Note: the PDK is modified. The flow below ran on IHP SG13G2 with a modified .lib file, in which the cells' delays, pin capacitances and power were randomly rescaled. The results are therefore not those of the original IHP SG13G2. The other PDK files (.lef, .gds, wire RC) are unchanged.

[src/rtl/adma_atx_ostd_ctrl.sv]
// ---------------------------------------------------------------------------
// adma_atx_ostd_ctrl
// Outstanding-transaction controller between the DMA AXI transaction
// scheduler and the AXI AR/AW issue stage. A scheduled transaction is only
// passed on while both the global and the per-channel in-flight counts are
// below their limits. Completion IDs are mapped back to their owning channel,
// which decrements the counts and raises a one-cycle atx_done pulse.
//
// Ports:
//   clk, rst        clock, asynchronous active-high reset
//   bwd_atx_chn_id  channel of the offered transaction
//   bwd_atx_vld     scheduler offers a transaction
//   bwd_atx_rdy     transaction accepted toward AXI (combinational)
//   fwd_atx_vld     transaction forwarded to AXI issue stage (combinational)
//   fwd_atx_rdy     AXI issue stage ready
//   atx_id          per-channel AXI ID, static while the channel is busy
//   cpl_id, cpl_vld completion ID and one-cycle completion strobe
//   atx_done        per-channel registered completion pulse
//   chn_ostd_cnt    per-channel in-flight count (registered)
//   ostd_cnt        total in-flight count (registered)
//   idle            registered, high when ostd_cnt is zero
//   cpl_err         sticky unmatched/surplus completion flag
//   err_clr         clears cpl_err (a new error in the same cycle wins)
// ---------------------------------------------------------------------------
module adma_atx_ostd_ctrl #(
  parameter int DMA_CHN_NUM   = 4,
  parameter int MST_ID_W      = 5,
  parameter int ATX_NUM_OSTD  = 4,
  parameter int CHN_OSTD_MAX  = 2,
  parameter int DMA_CHN_NUM_W = $clog2(DMA_CHN_NUM),
  parameter int OSTD_CNT_W    = $clog2(ATX_NUM_OSTD + 1),
  parameter int CHN_CNT_W     = $clog2(CHN_OSTD_MAX + 1)
) (
  input  logic                     clk,
  input  logic                     rst,
  input  logic [DMA_CHN_NUM_W-1:0] bwd_atx_chn_id,
  input  logic                     bwd_atx_vld,
  output logic                     bwd_atx_rdy,
  output logic                     fwd_atx_vld,
  input  logic                     fwd_atx_rdy,
  input  logic [MST_ID_W-1:0]      atx_id [0:DMA_CHN_NUM-1],
  input  logic [MST_ID_W-1:0]      cpl_id,
  input  logic                     cpl_vld,
  output logic                     atx_done [0:DMA_CHN_NUM-1],
  output logic [CHN_CNT_W-1:0]     chn_ostd_cnt [0:DMA_CHN_NUM-1],
  output logic [OSTD_CNT_W-1:0]    ostd_cnt,
  output logic                     idle,
  output logic                     cpl_err,
  input  logic                     err_clr
);

  logic                     grant_ok_s;
  logic                     issue_s;
  logic                     match_vld_s;
  logic [DMA_CHN_NUM_W-1:0] match_chn_s;
  logic                     cpl_ok_s;
  logic [OSTD_CNT_W-1:0]    ostd_nxt_s;
  logic [CHN_CNT_W-1:0]     chn_nxt_s [0:DMA_CHN_NUM-1];
  logic                     chn_dec_s [0:DMA_CHN_NUM-1];

  // Credit check on registered counts; a freed credit is seen one cycle later.
  always_comb begin
    grant_ok_s  = (ostd_cnt < OSTD_CNT_W'(ATX_NUM_OSTD)) &&
                  (chn_ostd_cnt[bwd_atx_chn_id] < CHN_CNT_W'(CHN_OSTD_MAX));
    fwd_atx_vld = bwd_atx_vld & grant_ok_s;
    bwd_atx_rdy = fwd_atx_rdy & grant_ok_s;
    issue_s     = bwd_atx_vld & bwd_atx_rdy;
  end

  // Completion match: lowest channel with this ID that still has work in
  // flight. Scanning downward lets the lowest hit overwrite higher ones.
  always_comb begin
    match_vld_s = 1'b0;
    match_chn_s = {DMA_CHN_NUM_W{1'b0}};
    for (int c = DMA_CHN_NUM - 1; c >= 0; c--) begin
      if ((atx_id[c] == cpl_id) && (chn_ostd_cnt[c] != {CHN_CNT_W{1'b0}})) begin
        match_vld_s = 1'b1;
        match_chn_s = DMA_CHN_NUM_W'(c);
      end else begin
        match_vld_s = match_vld_s;
        match_chn_s = match_chn_s;
      end
    end
    cpl_ok_s = cpl_vld & match_vld_s;
  end

  // Next-state counts; an issue and a completion in one cycle cancel out.
  always_comb begin
    case ({issue_s, cpl_ok_s})
      2'b10:   ostd_nxt_s = ostd_cnt + OSTD_CNT_W'(1);
      2'b01:   ostd_nxt_s = ostd_cnt - OSTD_CNT_W'(1);
      default: ostd_nxt_s = ostd_cnt;
    endcase
    for (int c = 0; c < DMA_CHN_NUM; c++) begin
      chn_dec_s[c] = cpl_ok_s && (match_chn_s == DMA_CHN_NUM_W'(c));
      case ({issue_s && (bwd_atx_chn_id == DMA_CHN_NUM_W'(c)), chn_dec_s[c]})
        2'b10:   chn_nxt_s[c] = chn_ostd_cnt[c] + CHN_CNT_W'(1);
        2'b01:   chn_nxt_s[c] = chn_ostd_cnt[c] - CHN_CNT_W'(1);
        default: chn_nxt_s[c] = chn_ostd_cnt[c];
      endcase
    end
  end

  // Counter, pulse and status registers.
  always_ff @(posedge clk or posedge rst) begin
    if (rst) begin
      ostd_cnt <= {OSTD_CNT_W{1'b0}};
      idle     <= 1'b1;
      cpl_err  <= 1'b0;
      for (int c = 0; c < DMA_CHN_NUM; c++) begin
        chn_ostd_cnt[c] <= {CHN_CNT_W{1'b0}};
        atx_done[c]     <= 1'b0;
      end
    end else begin
      ostd_cnt <= ostd_nxt_s;
      idle     <= (ostd_nxt_s == {OSTD_CNT_W{1'b0}});
      if (cpl_vld && !match_vld_s) begin
        cpl_err <= 1'b1;
      end else if (err_clr) begin
        cpl_err <= 1'b0;
      end else begin
        cpl_err <= cpl_err;
      end
      for (int c = 0; c < DMA_CHN_NUM; c++) begin
        chn_ostd_cnt[c] <= chn_nxt_s[c];
        atx_done[c]     <= chn_dec_s[c];
      end
    end
  end

endmodule

[config.mk]
export PLATFORM = ihp-sg13g2
export DESIGN_NAME = adma_atx_ostd_ctrl
export DESIGN_NICKNAME = d
export VERILOG_FILES = /design/src/rtl/adma_atx_ostd_ctrl.sv
export SDC_FILE = /design/constraint.sdc
export NUM_CORES = 1
export LEC_CHECK = 0
export ABC_AREA = 1
export BUFFER_PORTS_ARGS = -buffer_cell sg13g2_buf_4
export CAP_MARGIN = 20
export CORE_MARGIN = 20
export CORE_UTILIZATION = 25
export CTS_CLUSTER_DIAMETER = 150
export DETAILED_ROUTE_END_ITERATION = 7
export LIB_FILES = /design/modified/sg13g2_stdcell_typ_1p20V_25C.lib
export PLACE_DENSITY = 0.48
export SKIP_LAST_GASP = 1
export SYNTH_ARGS = -nofsm -noshare
export SYNTH_HDL_FRONTEND = slang
export SYNTH_SLANG_ARGS = --single-unit
[constraint.sdc]
create_clock -name clk -period 1.4 [get_ports clk]
set_input_delay 0.35 -clock clk [delete_from_list [all_inputs] [get_ports clk]]
set_output_delay 0.35 -clock clk [all_outputs]
set_load 0.005 [all_outputs]
[ihp-sg13g2_excerpts/config.mk]
# Some lines of ihp-sg13g2/config.mk
# The design's config.mk overrides what is set with ?=.
export DONT_USE_CELLS += \
sg13g2_lgcp_1 \
sg13g2_sighold \
sg13g2_slgcp_1 \
sg13g2_dfrbp_2
export IO_PLACER_V ?= Metal2
export IO_PLACER_H ?= Metal3
export CORE_MARGIN ?= 17.5
export PLACE_DENSITY ?= 0.65
export MIN_ROUTING_LAYER    ?= Metal2
export MAX_ROUTING_LAYER    ?= Metal5
[ihp-sg13g2_excerpts/tech.lef]
# Some lines of ihp-sg13g2/lef/sg13g2_tech.lef
LAYER Metal2
  TYPE ROUTING ;
  DIRECTION VERTICAL ;
  PITCH 0.48 ;
  WIDTH 0.20 ;
END Metal2
LAYER Metal3
  TYPE ROUTING ;
  DIRECTION HORIZONTAL ;
  PITCH 0.42 ;
  WIDTH 0.20 ;
END Metal3
LAYER Metal4
  TYPE ROUTING ;
  DIRECTION VERTICAL ;
  PITCH 0.48 ;
  WIDTH 0.20 ;
END Metal4
LAYER Metal5
  TYPE ROUTING ;
  DIRECTION HORIZONTAL ;
  PITCH 0.42 ;
  WIDTH 0.20 ;
END Metal5
# Some lines of ihp-sg13g2/lef/sg13g2_stdcell.lef
SITE CoreSite
  CLASS CORE ;
  SIZE 0.48 BY 3.78 ;
END CoreSite
[ihp-sg13g2_excerpts/setRC.tcl]
# Some lines of ihp-sg13g2/setRC.tcl
# Resistance in kohm and capacitance in pF, per um of wire. Final timing uses extracted values instead.
set_layer_rc -layer Metal2 -resistance 2.53519E-03 -capacitance 1.69121E-04
set_layer_rc -layer Metal3 -resistance 1.54329E-03 -capacitance 1.82832E-04
set_layer_rc -layer Metal4 -resistance 6.31424E-04 -capacitance 1.66454E-04
set_layer_rc -layer Metal5 -resistance 6.84051E-04 -capacitance 8.57431E-05
set_wire_rc -signal -resistance 2.07259E-03 -capacitance 1.73072E-04
set_wire_rc -clock -resistance 2.48603E-03 -capacitance 1.44812E-04
[ihp-sg13g2_excerpts/modified/cells.lib]
/* modified .lib: these are not the original PDK's values */
/* Excerpt of the modified library that the flow read. Cells: for some kinds of gate, the type with
   the most instances after synthesis (run 1). Some cells of the worst setup path after layout (run
   1) are included. Some of that path's arcs have their delay table, with only the index points near
   the path's slews and loads. Of an arc's conditions, only those that set its delay on the path are
   kept. Further tables are examples, with their first few index points only. Other cells,
   attributes and tables are omitted. */
/* /design/modified/sg13g2_stdcell_typ_1p20V_25C.lib (modified) */
library (sg13g2_stdcell_typ_1p20V_25C) {
  delay_model : table_lookup;
  capacitive_load_unit (1,pf);
  leakage_power_unit : "1pW";
  time_unit : "1ns";
  voltage_unit : "1V";
  nom_voltage : 1.2;
  power_lut_template (POWER_7x7ds1) {
    variable_1 : input_transition_time;
    variable_2 : total_output_net_capacitance;
  }
  lu_table_template (TIMING_DELAY_7x7ds1) {
    variable_1 : input_net_transition;
    variable_2 : total_output_net_capacitance;
  }
  power_lut_template (passive_POWER_7x1ds1) {
    variable_1 : input_transition_time;
  }
  cell (sg13g2_a22oi_1) {
    area : 10.8486;
    cell_leakage_power : 90.2623;
    pin (Y) {
      direction : "output";
      function : "!((A1*A2)+(B1*B2))";
      max_capacitance : 0.3;
      timing () {
        related_pin : "A1";
        timing_sense : negative_unate;
        timing_type : combinational;
        cell_rise (TIMING_DELAY_7x7ds1) {
          index_1 ("0.0186, 0.0966, 0.174");
          index_2 ("0.001, 0.0234, 0.039");
          values ( \
            "0.045964, 0.157717, 0.23438", \
            "0.0697238, 0.186028, 0.263007", \
            "0.0838529, 0.209592, 0.28726" \
          );
        }
      }
    }
    pin (A1) {
      direction : "input";
      capacitance : 0.00242082;
    }
    pin (A2) {
      direction : "input";
      capacitance : 0.00241464;
    }
    pin (B1) {
      direction : "input";
      capacitance : 0.00236954;
    }
    pin (B2) {
      direction : "input";
      capacitance : 0.002352;
    }
  }
  cell (sg13g2_and2_1) {
    area : 9.072;
    pin (X) {
      direction : "output";
      function : "(A*B)";
      max_capacitance : 0.3;
      timing () {
        related_pin : "B";
        timing_sense : positive_unate;
        timing_type : combinational;
        cell_rise (TIMING_DELAY_7x7ds1) {
          index_1 ("0.0186, 0.0966");
          index_2 ("0.001, 0.0234");
          values ( \
            "0.0907064, 0.178825", \
            "0.130281, 0.21941" \
          );
        }
      }
    }
    pin (A) {
      direction : "input";
      capacitance : 0.00190692;
    }
    pin (B) {
      direction : "input";
      capacitance : 0.00190209;
    }
  }
  cell (sg13g2_and3_1) {
    area : 12.7008;
    cell_leakage_power : 104.13;
    pin (X) {
      direction : "output";
      function : "(A*B*C)";
      max_capacitance : 0.3;
    }
    pin (A) {
      direction : "input";
      capacitance : 0.00190179;
    }
    pin (B) {
      direction : "input";
      capacitance : 0.00188581;
    }
    pin (C) {
      direction : "input";
      capacitance : 0.00189186;
    }
  }
  cell (sg13g2_buf_16) {
    area : 45.36;
    pin (X) {
      direction : "output";
      function : "A";
      max_capacitance : 4.8;
      timing () {
        related_pin : "A";
        timing_sense : positive_unate;
        timing_type : combinational;
        cell_rise (TIMING_DELAY_7x7ds1) {
          index_1 ("0.0186, 0.0966");
          index_2 ("0.001, 0.3744, 0.624");
          values ( \
            "0.0498129, 0.115648, 0.154863", \
            "0.0833129, 0.150211, 0.189342" \
          );
        }
      }
    }
    pin (A) {
      direction : "input";
      capacitance : 0.0173909;
    }
  }
  cell (sg13g2_dfrbpq_1) {
    area : 48.9888;
    cell_leakage_power : 439.044;
    pin (Q) {
      direction : "output";
      function : "IQ";
      max_capacitance : 0.3;
      timing () {
        related_pin : "CLK";
        timing_sense : non_unate;
        timing_type : rising_edge;
        cell_rise (TIMING_DELAY_7x7ds1) {
          index_1 ("0.0186, 0.0966");
          index_2 ("0.001, 0.0234");
          values ( \
            "0.201642, 0.285807", \
            "0.250109, 0.335016" \
          );
        }
      }
    }
    pin (CLK) {
      direction : "input";
      capacitance : 0.00271429;
      internal_power () {
        rise_power (passive_POWER_7x1ds1) {
          index_1 ("0.0186, 0.0966");
          values ( \
            "0.00839557, 0.00810198" \
          );
        }
      }
    }
    pin (D) {
      direction : "input";
      capacitance : 0.00139123;
    }
    pin (RESET_B) {
      direction : "input";
      capacitance : 0.00498493;
    }
    ff (IQ,IQN) {
      clear : "RESET_B'";
      clocked_on : "CLK";
      next_state : "D";
    }
  }
  cell (sg13g2_inv_1) {
    area : 5.4432;
    cell_leakage_power : 27.7214;
    pin (Y) {
      direction : "output";
      function : "!(A)";
      max_capacitance : 0.3;
      internal_power () {
        related_pin : "A";
        rise_power (POWER_7x7ds1) {
          index_1 ("0.0186, 0.0966");
          index_2 ("0.001, 0.0234");
          values ( \
            "0.00104768, 0.00134725", \
            "0.00104736, 0.00118049" \
          );
        }
      }
    }
    pin (A) {
      direction : "input";
      capacitance : 0.00243733;
    }
  }
  cell (sg13g2_inv_4) {
    area : 10.8864;
    pin (Y) {
      direction : "output";
      function : "!(A)";
      max_capacitance : 1.2;
      timing () {
        related_pin : "A";
        timing_sense : negative_unate;
        timing_type : combinational;
        cell_rise (TIMING_DELAY_7x7ds1) {
          index_1 ("0.0186, 0.0966");
          index_2 ("0.001, 0.0936");
          values ( \
            "0.0190494, 0.0962269", \
            "0.0354152, 0.144579" \
          );
        }
      }
    }
    pin (A) {
      direction : "input";
      capacitance : 0.00953793;
    }
  }
  cell (sg13g2_nand2_1) {
    area : 7.2576;
    cell_leakage_power : 43.8726;
    pin (Y) {
      direction : "output";
      function : "!(A*B)";
      max_capacitance : 0.3;
    }
    pin (A) {
      direction : "input";
      capacitance : 0.00279935;
    }
    pin (B) {
      direction : "input";
      capacitance : 0.00288878;
    }
  }
  cell (sg13g2_nand3_1) {
    area : 9.072;
    pin (Y) {
      direction : "output";
      function : "!(A*B*C)";
      max_capacitance : 0.3;
      timing () {
        related_pin : "B";
        timing_sense : negative_unate;
        timing_type : combinational;
        cell_rise (TIMING_DELAY_7x7ds1) {
          index_1 ("0.0186, 0.0966");
          index_2 ("0.001, 0.0234");
          values ( \
            "0.03574, 0.112645", \
            "0.0690269, 0.165072" \
          );
        }
      }
    }
    pin (A) {
      direction : "input";
      capacitance : 0.00279338;
    }
    pin (B) {
      direction : "input";
      capacitance : 0.00291921;
    }
    pin (C) {
      direction : "input";
      capacitance : 0.00288979;
    }
  }
  cell (sg13g2_nor2_1) {
    area : 7.2576;
    cell_leakage_power : 64.6803;
    pin (Y) {
      direction : "output";
      function : "!(A+B)";
      max_capacitance : 0.3;
    }
    pin (A) {
      direction : "input";
      capacitance : 0.00334475;
    }
    pin (B) {
      direction : "input";
      capacitance : 0.00321097;
    }
  }
  cell (sg13g2_nor2_2) {
    area : 10.8864;
    pin (Y) {
      direction : "output";
      function : "!(A+B)";
      max_capacitance : 0.3;
      timing () {
        related_pin : "A";
        timing_sense : negative_unate;
        timing_type : combinational;
        cell_rise (TIMING_DELAY_7x7ds1) {
          index_1 ("0.0186, 0.0966");
          index_2 ("0.001, 0.0234, 0.039");
          values ( \
            "0.051213, 0.138064, 0.197028", \
            "0.0815465, 0.177967, 0.237966" \
          );
        }
      }
    }
    pin (A) {
      direction : "input";
      capacitance : 0.00638365;
    }
    pin (B) {
      direction : "input";
      capacitance : 0.00616475;
    }
  }
  cell (sg13g2_o21ai_1) {
    area : 9.072;
    cell_leakage_power : 88.648;
    pin (Y) {
      direction : "output";
      function : "!((A1+A2)*B1)";
      max_capacitance : 0.3;
      timing () {
        related_pin : "A1";
        timing_sense : negative_unate;
        timing_type : combinational;
        cell_rise (TIMING_DELAY_7x7ds1) {
          index_1 ("0.0186, 0.0966, 0.174");
          index_2 ("0.001, 0.0234");
          values ( \
            "0.0888992, 0.297424", \
            "0.126813, 0.340523", \
            "0.151466, 0.377407" \
          );
        }
      }
    }
    pin (A1) {
      direction : "input";
      capacitance : 0.00357384;
    }
    pin (A2) {
      direction : "input";
      capacitance : 0.00354104;
    }
    pin (B1) {
      direction : "input";
      capacitance : 0.00340221;
    }
  }
  cell (sg13g2_or2_1) {
    area : 9.072;
    cell_leakage_power : 47.1069;
    pin (X) {
      direction : "output";
      function : "(A+B)";
      max_capacitance : 0.3;
      timing () {
        related_pin : "B";
        timing_sense : positive_unate;
        timing_type : combinational;
        cell_fall (TIMING_DELAY_7x7ds1) {
          index_1 ("0.0186, 0.0966");
          index_2 ("0.001, 0.0234");
          values ( \
            "0.0645122, 0.113096", \
            "0.0884827, 0.137716" \
          );
        }
      }
    }
    pin (A) {
      direction : "input";
      capacitance : 0.00237;
    }
    pin (B) {
      direction : "input";
      capacitance : 0.00220524;
    }
  }
  cell (sg13g2_xnor2_1) {
    area : 14.5152;
    cell_leakage_power : 124.651;
    pin (Y) {
      direction : "output";
      function : "!(A^B)";
      max_capacitance : 0.3;
      internal_power () {
        related_pin : "B";
        rise_power (POWER_7x7ds1) {
          index_1 ("0.0186, 0.0966");
          index_2 ("0.001, 0.0234, 0.039");
          values ( \
            "0.00588645, 0.00586198, 0.00572844", \
            "0.00563693, 0.00575359, 0.00572524" \
          );
        }
      }
    }
    pin (A) {
      direction : "input";
      capacitance : 0.00466609;
    }
    pin (B) {
      direction : "input";
      capacitance : 0.0042233;
    }
  }
  cell (sg13g2_xor2_1) {
    area : 14.5152;
    pin (X) {
      direction : "output";
      function : "(A^B)";
      max_capacitance : 0.3;
      timing () {
        related_pin : "B";
        timing_sense : positive_unate;
        timing_type : combinational;
        when : "!A";
        cell_rise (TIMING_DELAY_7x7ds1) {
          index_1 ("0.0186, 0.0966");
          index_2 ("0.001, 0.0234");
          values ( \
            "0.0786017, 0.213514", \
            "0.111485, 0.248678" \
          );
        }
      }
    }
    pin (A) {
      direction : "input";
      capacitance : 0.00476857;
    }
    pin (B) {
      direction : "input";
      capacitance : 0.00426256;
    }
  }
}
Results with the modified .lib:
### Use of the excerpt's cells after synthesis (run 1)

Instances and area
* inv_1: count 30, area of all instances 163.3 um^2
* nand2_1: count 19, area of all instances 137.9 um^2
* dfrbpq_1: count 17, area of all instances 832.8 um^2
* xnor2_1: count 17, area of all instances 246.8 um^2
* nor2_1: count 11, area of all instances 79.8 um^2
* a22oi_1: count 10, area of all instances 108.5 um^2
* nand3_1: count 10, area of all instances 90.7 um^2
* xor2_1: count 4, area of all instances 58.1 um^2
* or2_1: count 4, area of all instances 36.3 um^2
* o21ai_1: count 3, area of all instances 27.2 um^2
* inv_4: count 2, area of all instances 21.8 um^2
* and3_1: count 1, area of all instances 12.7 um^2
* nor2_2: count 1, area of all instances 10.9 um^2
* and2_1: count 1, area of all instances 9.1 um^2
* other types (9): count 29, area of all instances 346.6 um^2
* all cells: count 159, area of all instances 2182.3 um^2

### Slew, load and delay along the final worst setup path (run 1)

Loads are pin plus wire capacitance. Wire resistance can move a delay away from a plain table lookup.

* kind: input to register
* arrival at the input port: 0.3500 ns

Arcs
* buf_16: pins A to X, edge in and out rise to rise, wire delay to the input 0.0004 ns, input slew 0.0008 ns, output load 0.0474 pF, cell delay 0.0501 ns
* inv_16: pins A to Y, edge in and out rise to fall, wire delay to the input 0.0008 ns, input slew 0.0216 ns, output load 0.0075 pF, cell delay 0.0234 ns
* buf_1: pins A to X, edge in and out fall to fall, wire delay to the input 0.0001 ns, input slew 0.0113 ns, output load 0.0076 pF, cell delay 0.0586 ns
* nand3_1: pins B to Y, edge in and out fall to rise, wire delay to the input 0.0001 ns, input slew 0.0288 ns, output load 0.0038 pF, cell delay 0.0501 ns
* nand2_1: pins B to Y, edge in and out rise to fall, wire delay to the input 0.0000 ns, input slew 0.0420 ns, output load 0.0070 pF, cell delay 0.0828 ns
* nor2_2: pins A to Y, edge in and out fall to rise, wire delay to the input 0.0000 ns, input slew 0.0661 ns, output load 0.0090 pF, cell delay 0.1029 ns
* nand2_2: pins A to Y, edge in and out rise to fall, wire delay to the input 0.0001 ns, input slew 0.0861 ns, output load 0.0100 pF, cell delay 0.0837 ns
* inv_4: pins A to Y, edge in and out fall to rise, wire delay to the input 0.0000 ns, input slew 0.0622 ns, output load 0.0093 pF, cell delay 0.0367 ns
* nand2_2: pins A to Y, edge in and out rise to fall, wire delay to the input 0.0001 ns, input slew 0.0280 ns, output load 0.0215 pF, cell delay 0.0923 ns
* buf_1: pins A to X, edge in and out fall to fall, wire delay to the input 0.0004 ns, input slew 0.0898 ns, output load 0.0064 pF, cell delay 0.0855 ns
* nand2_2: pins A to Y, edge in and out fall to rise, wire delay to the input 0.0001 ns, input slew 0.0275 ns, output load 0.0137 pF, cell delay 0.0505 ns
* and2_1: pins B to X, edge in and out rise to rise, wire delay to the input 0.0001 ns, input slew 0.0568 ns, output load 0.0085 pF, cell delay 0.1396 ns
* xor2_1: pins B to X, edge in and out rise to rise, wire delay to the input 0.0001 ns, input slew 0.0597 ns, output load 0.0072 pF, cell delay 0.1338 ns
* nand2_1: pins B to Y, edge in and out rise to fall, wire delay to the input 0.0000 ns, input slew 0.1004 ns, output load 0.0027 pF, cell delay 0.0828 ns
* or2_1: pins B to X, edge in and out fall to fall, wire delay to the input 0.0000 ns, input slew 0.0442 ns, output load 0.0018 pF, cell delay 0.0742 ns

* arrival time: 1.4994 ns
* data required time: 1.4233 ns
* slack: -0.0762 ns

Results with the modified .lib:
==> impl_metrics.ini, run 1 <==
[place]
dp_hpwl_mm = 4.829
place_area_um2 = 3340
gp_congestion = 0.4951
io_buffers = 51

[sta]
fin_skew_ps = 4.545
clock.fmax_mhz = 677.4
drv_slew = 0
setup_viol = 8
max_slew_margin = 0.9277
period_minus_slack_ps = 1476
fin_crit_sh = 1.054
layout_setup_ws_ps = -76.15
rsz0062_at_grt = true
hold_violations = 0
tightest_slew_ps = 181.2
drv_fanout = 0

[synthesis]
syn-num-nets = 192
synth_area_leaders = dfrbpq_1 (38%), xnor2_1 (11%), inv_1 (7.5%)
synth_compound_area_frac = 0.1353
synth_comb_area_leader = simple AND/OR/NAND/NOR gates
synth.mux.area_fraction = 0
ys_types = 23
syn_avg_cell_area_um2 = 13.73
synth_seq_cells = 17
yosysSeqAreaShare = 0.3816
synthCells = 159
yosysWarningCount = 1
synth_commonest_cells = inv_1 (30), nand2_1 (19), dfrbpq_1 (17), xnor2_1 (17), nor2_1 (11)
synth_top_flop_cell = dfrbpq_1
synth_top_area_frac = 0.3816
synthesis.area_um2 = 2183
yosysTopAreaCell = dfrbpq_1
synthSimpleGateAreaFrac = 0.2503
yosysMostFrequentCell = inv_1
synth-xor-area-share = 0.1397

[clocking]
cts_tree = built
cts_inserted_buffers = 5
cts.sinks = 17
cts_max_path_buffers = 2
cts_max_level = 2
clock_latency_ps = 160
clk_pin_slew_ps = 40
cts-root-buf = buf_4

[critical_path]
cp-start-kind = primary input
crit_path_frequent_cell = nand2_2
end_kind = flip-flop
crit_chain = buf_16 > inv_16 > buf_1 > nand3_1 > nand2_1 > nor2_2 > nand2_2 > inv_4 > nand2_2 > buf_1 > nand2_2 > and2_1 > xor2_1 > nand2_1 > or2_1
worstPathMaxFanout = 4
required_ps = 1420
crit_start = bwd_atx_chn_id[1]
critPathArrivalTime_ps = 1500
cpMaxStageDelayCell = and2_1
timing.rr.start = chn_ostd_cnt[7]
slowest_delay_ps = 140
criticalPathCategory = in2reg

[power_and_ir_drop]
seqPwrFrac = 0.451
p_per_area_nw_per_um2 = 446.5
power_mw = 1.606
clockPowerShare = 0.144
leakagePower_nw = 166.5
p_sw_frac = 0.3163
peakVddDrop_v = 0.008091
p_switching_uw = 507.8
internal-power_mw = 1.098
combinationalPowerShare = 0.405

[global_routing]
antenna_found_initial = 0
overflow = 0
grt_max_degree = 9
grt_pass1_wl_mm = 9.108
grt_pass1_vias = 1434
track_usage = 0.04700

[floorplanning]
rows = 24
dieWidth_um = 133.4
ios = 52
tap_cells = 0
die_area_um2 = 17810
die_h_um = 133.4
coreArea_um2 = 8448
start_util = 0.2584

[layout]
multi_input_area_um2 = 1187
nFillCells = 557
drive_above_1_share = 0.3393
finalNetCount = 312
area_growth_pct = 64.75
design_area_um2 = 3596
n_antenna_cell = 0
register_area_um2 = 834.6

[drt]
routedWlPerCell_um = 20.30
vias = 1307
vias_per_cell = 4.668
dr.pass1.iters = 4
drt_iter0_drc = 35
drtAntennaViolNets = 0
wl_mm = 5.685
drcViolationCount = 0

[min_path]
hold_class = in2reg
hp-start = err_clr

[run]
max-cap-violations = 0

[status]
violations = negative setup slack
status = complete, but fails checks
[timing repair]
| item | CTS | global route |
|---|---|---|
| setup buffers | 12 | 6 |
| pin swaps | 12 | 18 |
| gates resized for setup | 7 | 13 |
| hold buffers | 0 | 0 |
| setup endpoints to repair | 12 | 17 |
[registers in the layout (all words and copies together), names as in the netlist]
name,count
chn_ostd_cnt,8
atx_done,4
ostd_cnt,3
cpl_err,1
idle,1
[power by group through the flow]
stage | combinational [mW] | clock, mW | sequential (mW)
2_1_floorplan | 0.248 | 0 | 0.741
3_3_place_gp | 0.630 | 0 | 0.733
3_5_place_dp | 0.634 | 0 | 0.733
4_1_cts | 0.669 | 0.239 | 0.728
5_1_grt | 0.749 | 0.260 | 0.741
6_report | 0.651 | 0.231 | 0.724
[cell usage in the layout, fill, tap and decap left out, drive strengths merged, types with 2 or more instances in the layout]
master and count:
a21oi 10, a221oi 4, a22oi 10, buf 121, dfrbpq 17, inv 33, nand2 22, nand2b 4
nand3 10, nand3b 2, nor2 12, nor3 4, o21ai 3, or2 4, xnor2 17, xor2 4
[stage by stage]
step	setup TNS, ps	setup WS (ps)	util	cells	hold slack [ps]
floorplan	-338.2	-117.5	-	159	355.4
global placement	-2899	-293.1	0.3954	263	370.0
detailed placement	-2842	-275.4	0.3954	263	376.5
CTS	-385.3	-78.47	0.4212	280	352.1
global route	-1544	-187.0	0.4257	280	350.5
finish	-288.8	-76.15	0.4257	280	357.2
[metal layers]
| layer | GRT usage | wire length [um] |
|---|---|---|
| Metal2 | 0.1276 | 3350 |
| Metal4 | 0 | 39 |
| Metal3 | 0.06834 | 2295 |
| Metal5 | 0 | 0 |
[worst paths after layout]
kind	endpoint	slack [ps]	cells after the start
max	idle	-80	15
max reg2reg	idle	-60	13
min reg2reg	cpl_err	390	2
min	cpl_err	360	2
max in group asynchronous	chn_ostd_cnt[5]	660	3
min in group asynchronous	chn_ostd_cnt[4]	560	2
[kinds of logic after synthesis]
| logic type | Yosys count |
|---|---|
| XOR/XNOR | 21 |
| AO/OA/AOI/OAI | 27 |
| flip-flops | 17 |
| AND/OR/NAND/NOR | 61 |
| buffers and inverters | 33 |
[critical path: cells and delay by family]
family / cells / cell delay [ps]
AND/OR/NAND/NOR: 9 / 740
buffers and inverters: 5 / 260
XOR/XNOR: 1 / 130
[area by class of cell]
| class | instances | share of cell area |
|---|---|---|
| repair buffers | 113 | 0.3471 |
| multi-input cells | 109 | 0.3300 |
| flip-flops and latches | 17 | 0.2321 |
| inverters | 33 | 0.06307 |
| clock buffers | 8 | 0.02775 |
(Power assumes the default switching activity.)
==> inputs of run 2 (changes only) <==
--- a/config.mk
+++ b/config.mk
@@ -8,12 +8,14 @@
 export ABC_AREA = 1
 export BUFFER_PORTS_ARGS = -buffer_cell sg13g2_buf_4
 export CAP_MARGIN = 20
+export CORE_ASPECT_RATIO = 0.5
 export CORE_MARGIN = 20
 export CORE_UTILIZATION = 25
 export CTS_CLUSTER_DIAMETER = 150
 export DETAILED_ROUTE_END_ITERATION = 7
 export LIB_FILES = /design/modified/sg13g2_stdcell_typ_1p20V_25C.lib
 export PLACE_DENSITY = 0.48
+export SKIP_CTS_REPAIR_TIMING = 1
 export SKIP_LAST_GASP = 1
 export SYNTH_ARGS = -nofsm -noshare
 export SYNTH_HDL_FRONTEND = slang
Results with the modified .lib:
==> run 2 against run 1 <==
  * The flow still finishes with violations (negative setup slack)
  * Critical path depth shrank 1
  * Flip-flop and latch count is the same
  * Power shrank 0.37%
  * Register-to-register slack is essentially flat
  * Count of clock-buffer cells in the layout is the same
  * Critical endpoint is now chn_ostd_cnt[3]
  * Largest cell class unchanged
  * Largest power group unchanged
==> impl_metrics.ini, run 2 (synthesized netlist as in run 1, its figures left out) <==
[status]
status = complete, but fails checks
violations = negative setup slack

[clocking]
cts_inserted_buffers = 5
cts_max_level = 2
cts_tree = built
cts_max_path_buffers = 2
clock_latency_ps = 170
clk_pin_slew_ps = 40
cts.sinks = 17
cts-root-buf = buf_4

[sta]
period_minus_slack_ps = 1474
drv_slew = 0
setup_viol = 8
layout_setup_ws_ps = -73.68
fin_crit_sh = 1.053
tightest_slew_ps = 178.6
clock.fmax_mhz = 678.6
max_slew_margin = 0.9288
finalSetupTns_ps = -293.1
drv_fanout = 0
whs_ps = 356.7
hold_violations = 0
fin_skew_ps = 5.045
rsz0062_at_grt = true

[floorplanning]
die_area_um2 = 18260
dieWidth_um = 172.1
ios = 52
rows = 16
start_util = 0.2744
coreArea_um2 = 7954
die_h_um = 106.1
tap_cells = 0

[layout]
drive_above_1_share = 0.3285
nFillCells = 500
largest_reg_flops = 8
area_growth_pct = 63.34
n_antenna_cell = 0
top_regs = chn_ostd_cnt: 8 flops, atx_done: 4 flops, ostd_cnt: 3 flops
mostFrequentLayoutCell = buf_4
final_cell_mix = buf_4 (56), buf_1 (51), inv_1 (28), xnor2_1 (17), nand2_1 (17)
finalNetCount = 309
regMostFlops = chn_ostd_cnt

[critical_path]
critPathArrivalTime_ps = 1490
criticalPathCategory = in2reg
end_kind = flip-flop
cp-start-kind = primary input
required_ps = 1410
worstPathMaxFanout = 6

[global_routing]
overflow = 0
grt_pass1_wl_mm = 8.978
grt_pass1_vias = 1509
grt_max_degree = 9
track_usage = 0.04456
antenna_found_initial = 0

[drt]
vias_per_cell = 4.903
drcViolationCount = 0
drtAntennaViolNets = 0
dr.pass1.iters = 4
drt_iter0_drc = 39
vias = 1358
wl_metal4_um = 18
wl_metal2_mm = 2.849
wl_metal3_mm = 2.844
wl_mm = 5.711
routedWlPerCell_um = 20.62

[place]
gp_congestion = 0.5537
dp_hpwl_mm = 4.831
place_worst_setup_slack_ps = -274.6
io_buffers = 51

[run]
max-cap-violations = 0

[power_and_ir_drop]
power_mw = 1.600
peakVddDrop_v = 0.005696
leakagePower_nw = 154.5
p_per_area_nw_per_um2 = 448.7

[min_path]
hold_class = in2reg
[run 2: metrics by stage]
stage                     std cells  utilization  area, um^2
after detailed placement        263       0.4204        3344
after global placement          263       0.4204        3344
after CTS                       271       0.4329        3444
after floorplan                 159            -        2199
final                           277       0.4482        3565
after global routing            277       0.4482        3565
[run 2: worst paths after layout]
kind / to / cells after the start / from / slack, ps
max in group asynchronous: atx_done[0] / 3 / rst / 660
hold reg to reg: cpl_err / 2 / cpl_err / 390
min in group asynchronous: ostd_cnt[1] / 2 / rst / 540
setup / recovery: chn_ostd_cnt[3] / 14 / bwd_atx_chn_id[1] / -70
setup reg to reg: chn_ostd_cnt[3] / 12 / chn_ostd_cnt[5] / -70
hold / removal: cpl_err / 2 / err_clr / 360
[run 2: area by class of cell]
cell class | instances | area, um^2 | share of cell area
timing repair buffer | 110 | 1234 | 0.3461
multi-input combinational | 109 | 1172 | 0.3288
sequential | 17 | 836.4 | 0.2346
inverter | 33 | 223.2 | 0.06260
clock buffer | 8 | 99.79 | 0.02799
[run 2: per-layer routing]
metal / vias to the layer above / global-route usage / part of all wire
Metal5: - / 0 / 0
Metal4: 0 / 0 / 0.0032
Metal3: 6 / 0.08033 / 0.50
Metal2: 591 / 0.1001 / 0.50
Metal1: 761 / - / -
[run 2: power breakdown]
part,switching (mW),internal (mW)
Sequential,0.0664,0.665
Clock,0.127,0.114
Combinational,0.312,0.315
[run 2: critical path, stage by stage]
cell and delay, ps:
buf_16 50, inv_16 20, nand3_1 50, nand3b_1 130
nor2_2 120, nand2_2 90, inv_4 40, nand2_2 80
buf_8 90, nor3_2 180, buf_2 120, buf_1 70
nor2_1 40, a22oi_1 60
==> inputs of run 3 (changes only) <==
--- a/config.mk
+++ b/config.mk
@@ -16,7 +16,6 @@
 export LIB_FILES = /design/modified/sg13g2_stdcell_typ_1p20V_25C.lib
 export PLACE_DENSITY = 0.48
 export SKIP_CTS_REPAIR_TIMING = 1
-export SKIP_LAST_GASP = 1
 export SYNTH_ARGS = -nofsm -noshare
 export SYNTH_HDL_FRONTEND = slang
 export SYNTH_SLANG_ARGS = --single-unit
Results with the modified .lib:
==> run 3 against run 2 <==
  * The run still ends with negative setup slack unresolved
  * Register-to-register slack about the same
  * Core utilization up 0.14 points
  * Critical endpoint unchanged
  * Die area unchanged
  * Largest power group unchanged
==> impl_metrics.ini, run 3 (synthesized netlist as in run 1, its figures left out) <==
[status]
status = complete, but fails checks
violations = negative setup slack

[layout]
drive_above_1_share = 0.3394
final_cell_mix = buf_4 (56), buf_1 (50), inv_1 (28), xnor2_1 (17), nand2_1 (16)
n_antenna_cell = 0
area_growth_pct = 63.84
design_area_um2 = 3576
nFillCells = 503
largest_reg_flops = 8
top_regs = chn_ostd_cnt: 8 flops, atx_done: 4 flops, ostd_cnt: 3 flops
mostFrequentLayoutCell = buf_4
finalNetCount = 309
fin_cells = 277
regMostFlops = chn_ostd_cnt
register_area_um2 = 836.4
multi_input_area_um2 = 1181

[clocking]
cts_inserted_buffers = 5
cts-root-buf = buf_4
cts_max_level = 2
cts_max_path_buffers = 2
cts.sinks = 17
clock_latency_ps = 170
clk_pin_slew_ps = 40
cts_tree = built

[critical_path]
cpMaxStageDelayCell = nor3_2
timing.rr.start = chn_ostd_cnt[5]
criticalPathCategory = in2reg
end_kind = flip-flop
slowest_delay_ps = 180
r2r-end = chn_ostd_cnt[3]
worstPathMaxFanout = 6
r2r_slack_ps = -80
crit_start = bwd_atx_chn_id[1]
cp-start-kind = primary input
critPathArrivalTime_ps = 1500
critPathCapture = chn_ostd_cnt[3]
required_ps = 1410
crit_family = simple AND/OR/NAND/NOR gates
rr_worst_depth = 11
cp.buffers_inverters = 5
crit_chain = buf_16 > inv_16 > nand3_1 > nand3b_1 > nor2_2 > nand2_2 > inv_4 > nand2_2 > buf_8 > nor3_2 > buf_2 > nand3_1 > a22oi_1
crit_cells = 13

[drt]
drt_iter0_drc = 45
drcViolationCount = 0
drtAntennaViolNets = 0
dr.pass1.iters = 4
wl_mm = 5.789
wl_metal3_mm = 2.866
wl_metal2_mm = 2.895
routedWlPerCell_um = 20.90
vias = 1367
wl_metal4_um = 27
vias_per_cell = 4.935

[global_routing]
overflow = 0
track_usage = 0.04456
grt_pass1_vias = 1509
antenna_found_initial = 0
grt_max_degree = 9
grt_pass1_wl_mm = 8.978

[floorplanning]
start_util = 0.2744
die_area_um2 = 18260
dieWidth_um = 172.1
tap_cells = 0
die_h_um = 106.1
ios = 52
coreArea_um2 = 7954
rows = 16

[sta]
fin_skew_ps = 5.206
whs_ps = 356.6
max_slew_margin = 0.9297
rsz0062_at_grt = true
drv_slew = 0
tightest_slew_ps = 176.2
fin_crit_sh = 1.061
setup_viol = 9
layout_setup_ws_ps = -85.85
period_minus_slack_ps = 1486
clock.fmax_mhz = 673.0
finalSetupTns_ps = -352.6
drv_fanout = 0
hold_violations = 0

[place]
place_area_um2 = 3344
io_buffers = 51
placed_cells = 263
dp_hpwl_mm = 4.831
gp_congestion = 0.5537

[power_and_ir_drop]
combinationalPowerShare = 0.394
peakVddDrop_v = 0.005630
p_sw_frac = 0.3182
p_per_area_nw_per_um2 = 449.0
clockPowerShare = 0.150
internal-power_mw = 1.095
seqPwrFrac = 0.456
leakagePower_nw = 153.9
p_switching_uw = 511.0

[run]
max-cap-violations = 0

[min_path]
hold_class = in2reg
[run 3: cell count changes in the layout (fill, tap and decap cells not counted)]
| cell | change |
|---|---|
| nand2_1 | -1 |
| a21oi_2 | +1 |
| a21oi_1 | -1 |
| buf_1 | -1 |
| buf_2 | +1 |
| nand2_2 | +1 |
[run 3: power groups by stage]
stage / clock [mW] / sequential [mW] / combinational [mW]
floorplan: 0 / 0.741 / 0.248
global placement: 0 / 0.734 / 0.618
detailed placement: 0 / 0.735 / 0.621
CTS: 0.247 / 0.732 / 0.625
global route: 0.273 / 0.747 / 0.729
finish: 0.241 / 0.733 / 0.632
[run 3: worst min-delay path by stage]
stage,start,endpoint,slack [ps],cells past startpoint
3_5_place_dp,cpl_err,cpl_err,390,2
4_1_cts,err_clr,cpl_err,360,2
5_1_grt,err_clr,cpl_err,350,2
2_1_floorplan,chn_ostd_cnt[3],chn_ostd_cnt[3],360,2
6_report,err_clr,cpl_err,360,2
3_3_place_gp,cpl_err,cpl_err,370,2
[run 3: per-layer routing]
layer,global-route usage,up-vias,part of all wire
Metal1,-,760,-
Metal2,0.1001,599,0.50
Metal3,0.08033,8,0.50
Metal4,0,0,0.0047
Metal5,0,-,0
[run 3: layout make-up]
type / count / area share
flip-flops and latches: 17 / 0.2339
multi-input cells: 109 / 0.3303
repair buffers: 110 / 0.3455
inverters: 33 / 0.06240
clock buffers: 8 / 0.02790
[run 3: stage by stage]
stage          utilization  total power [mW]  worst slack, ps
2_1_floorplan            -            0.9889           -117.5
3_3_place_gp        0.4204             1.352           -251.1
3_5_place_dp        0.4204             1.357           -274.6
4_1_cts             0.4329             1.603           -91.07
5_1_grt             0.4496             1.750           -213.1
6_report            0.4496             1.606           -85.85
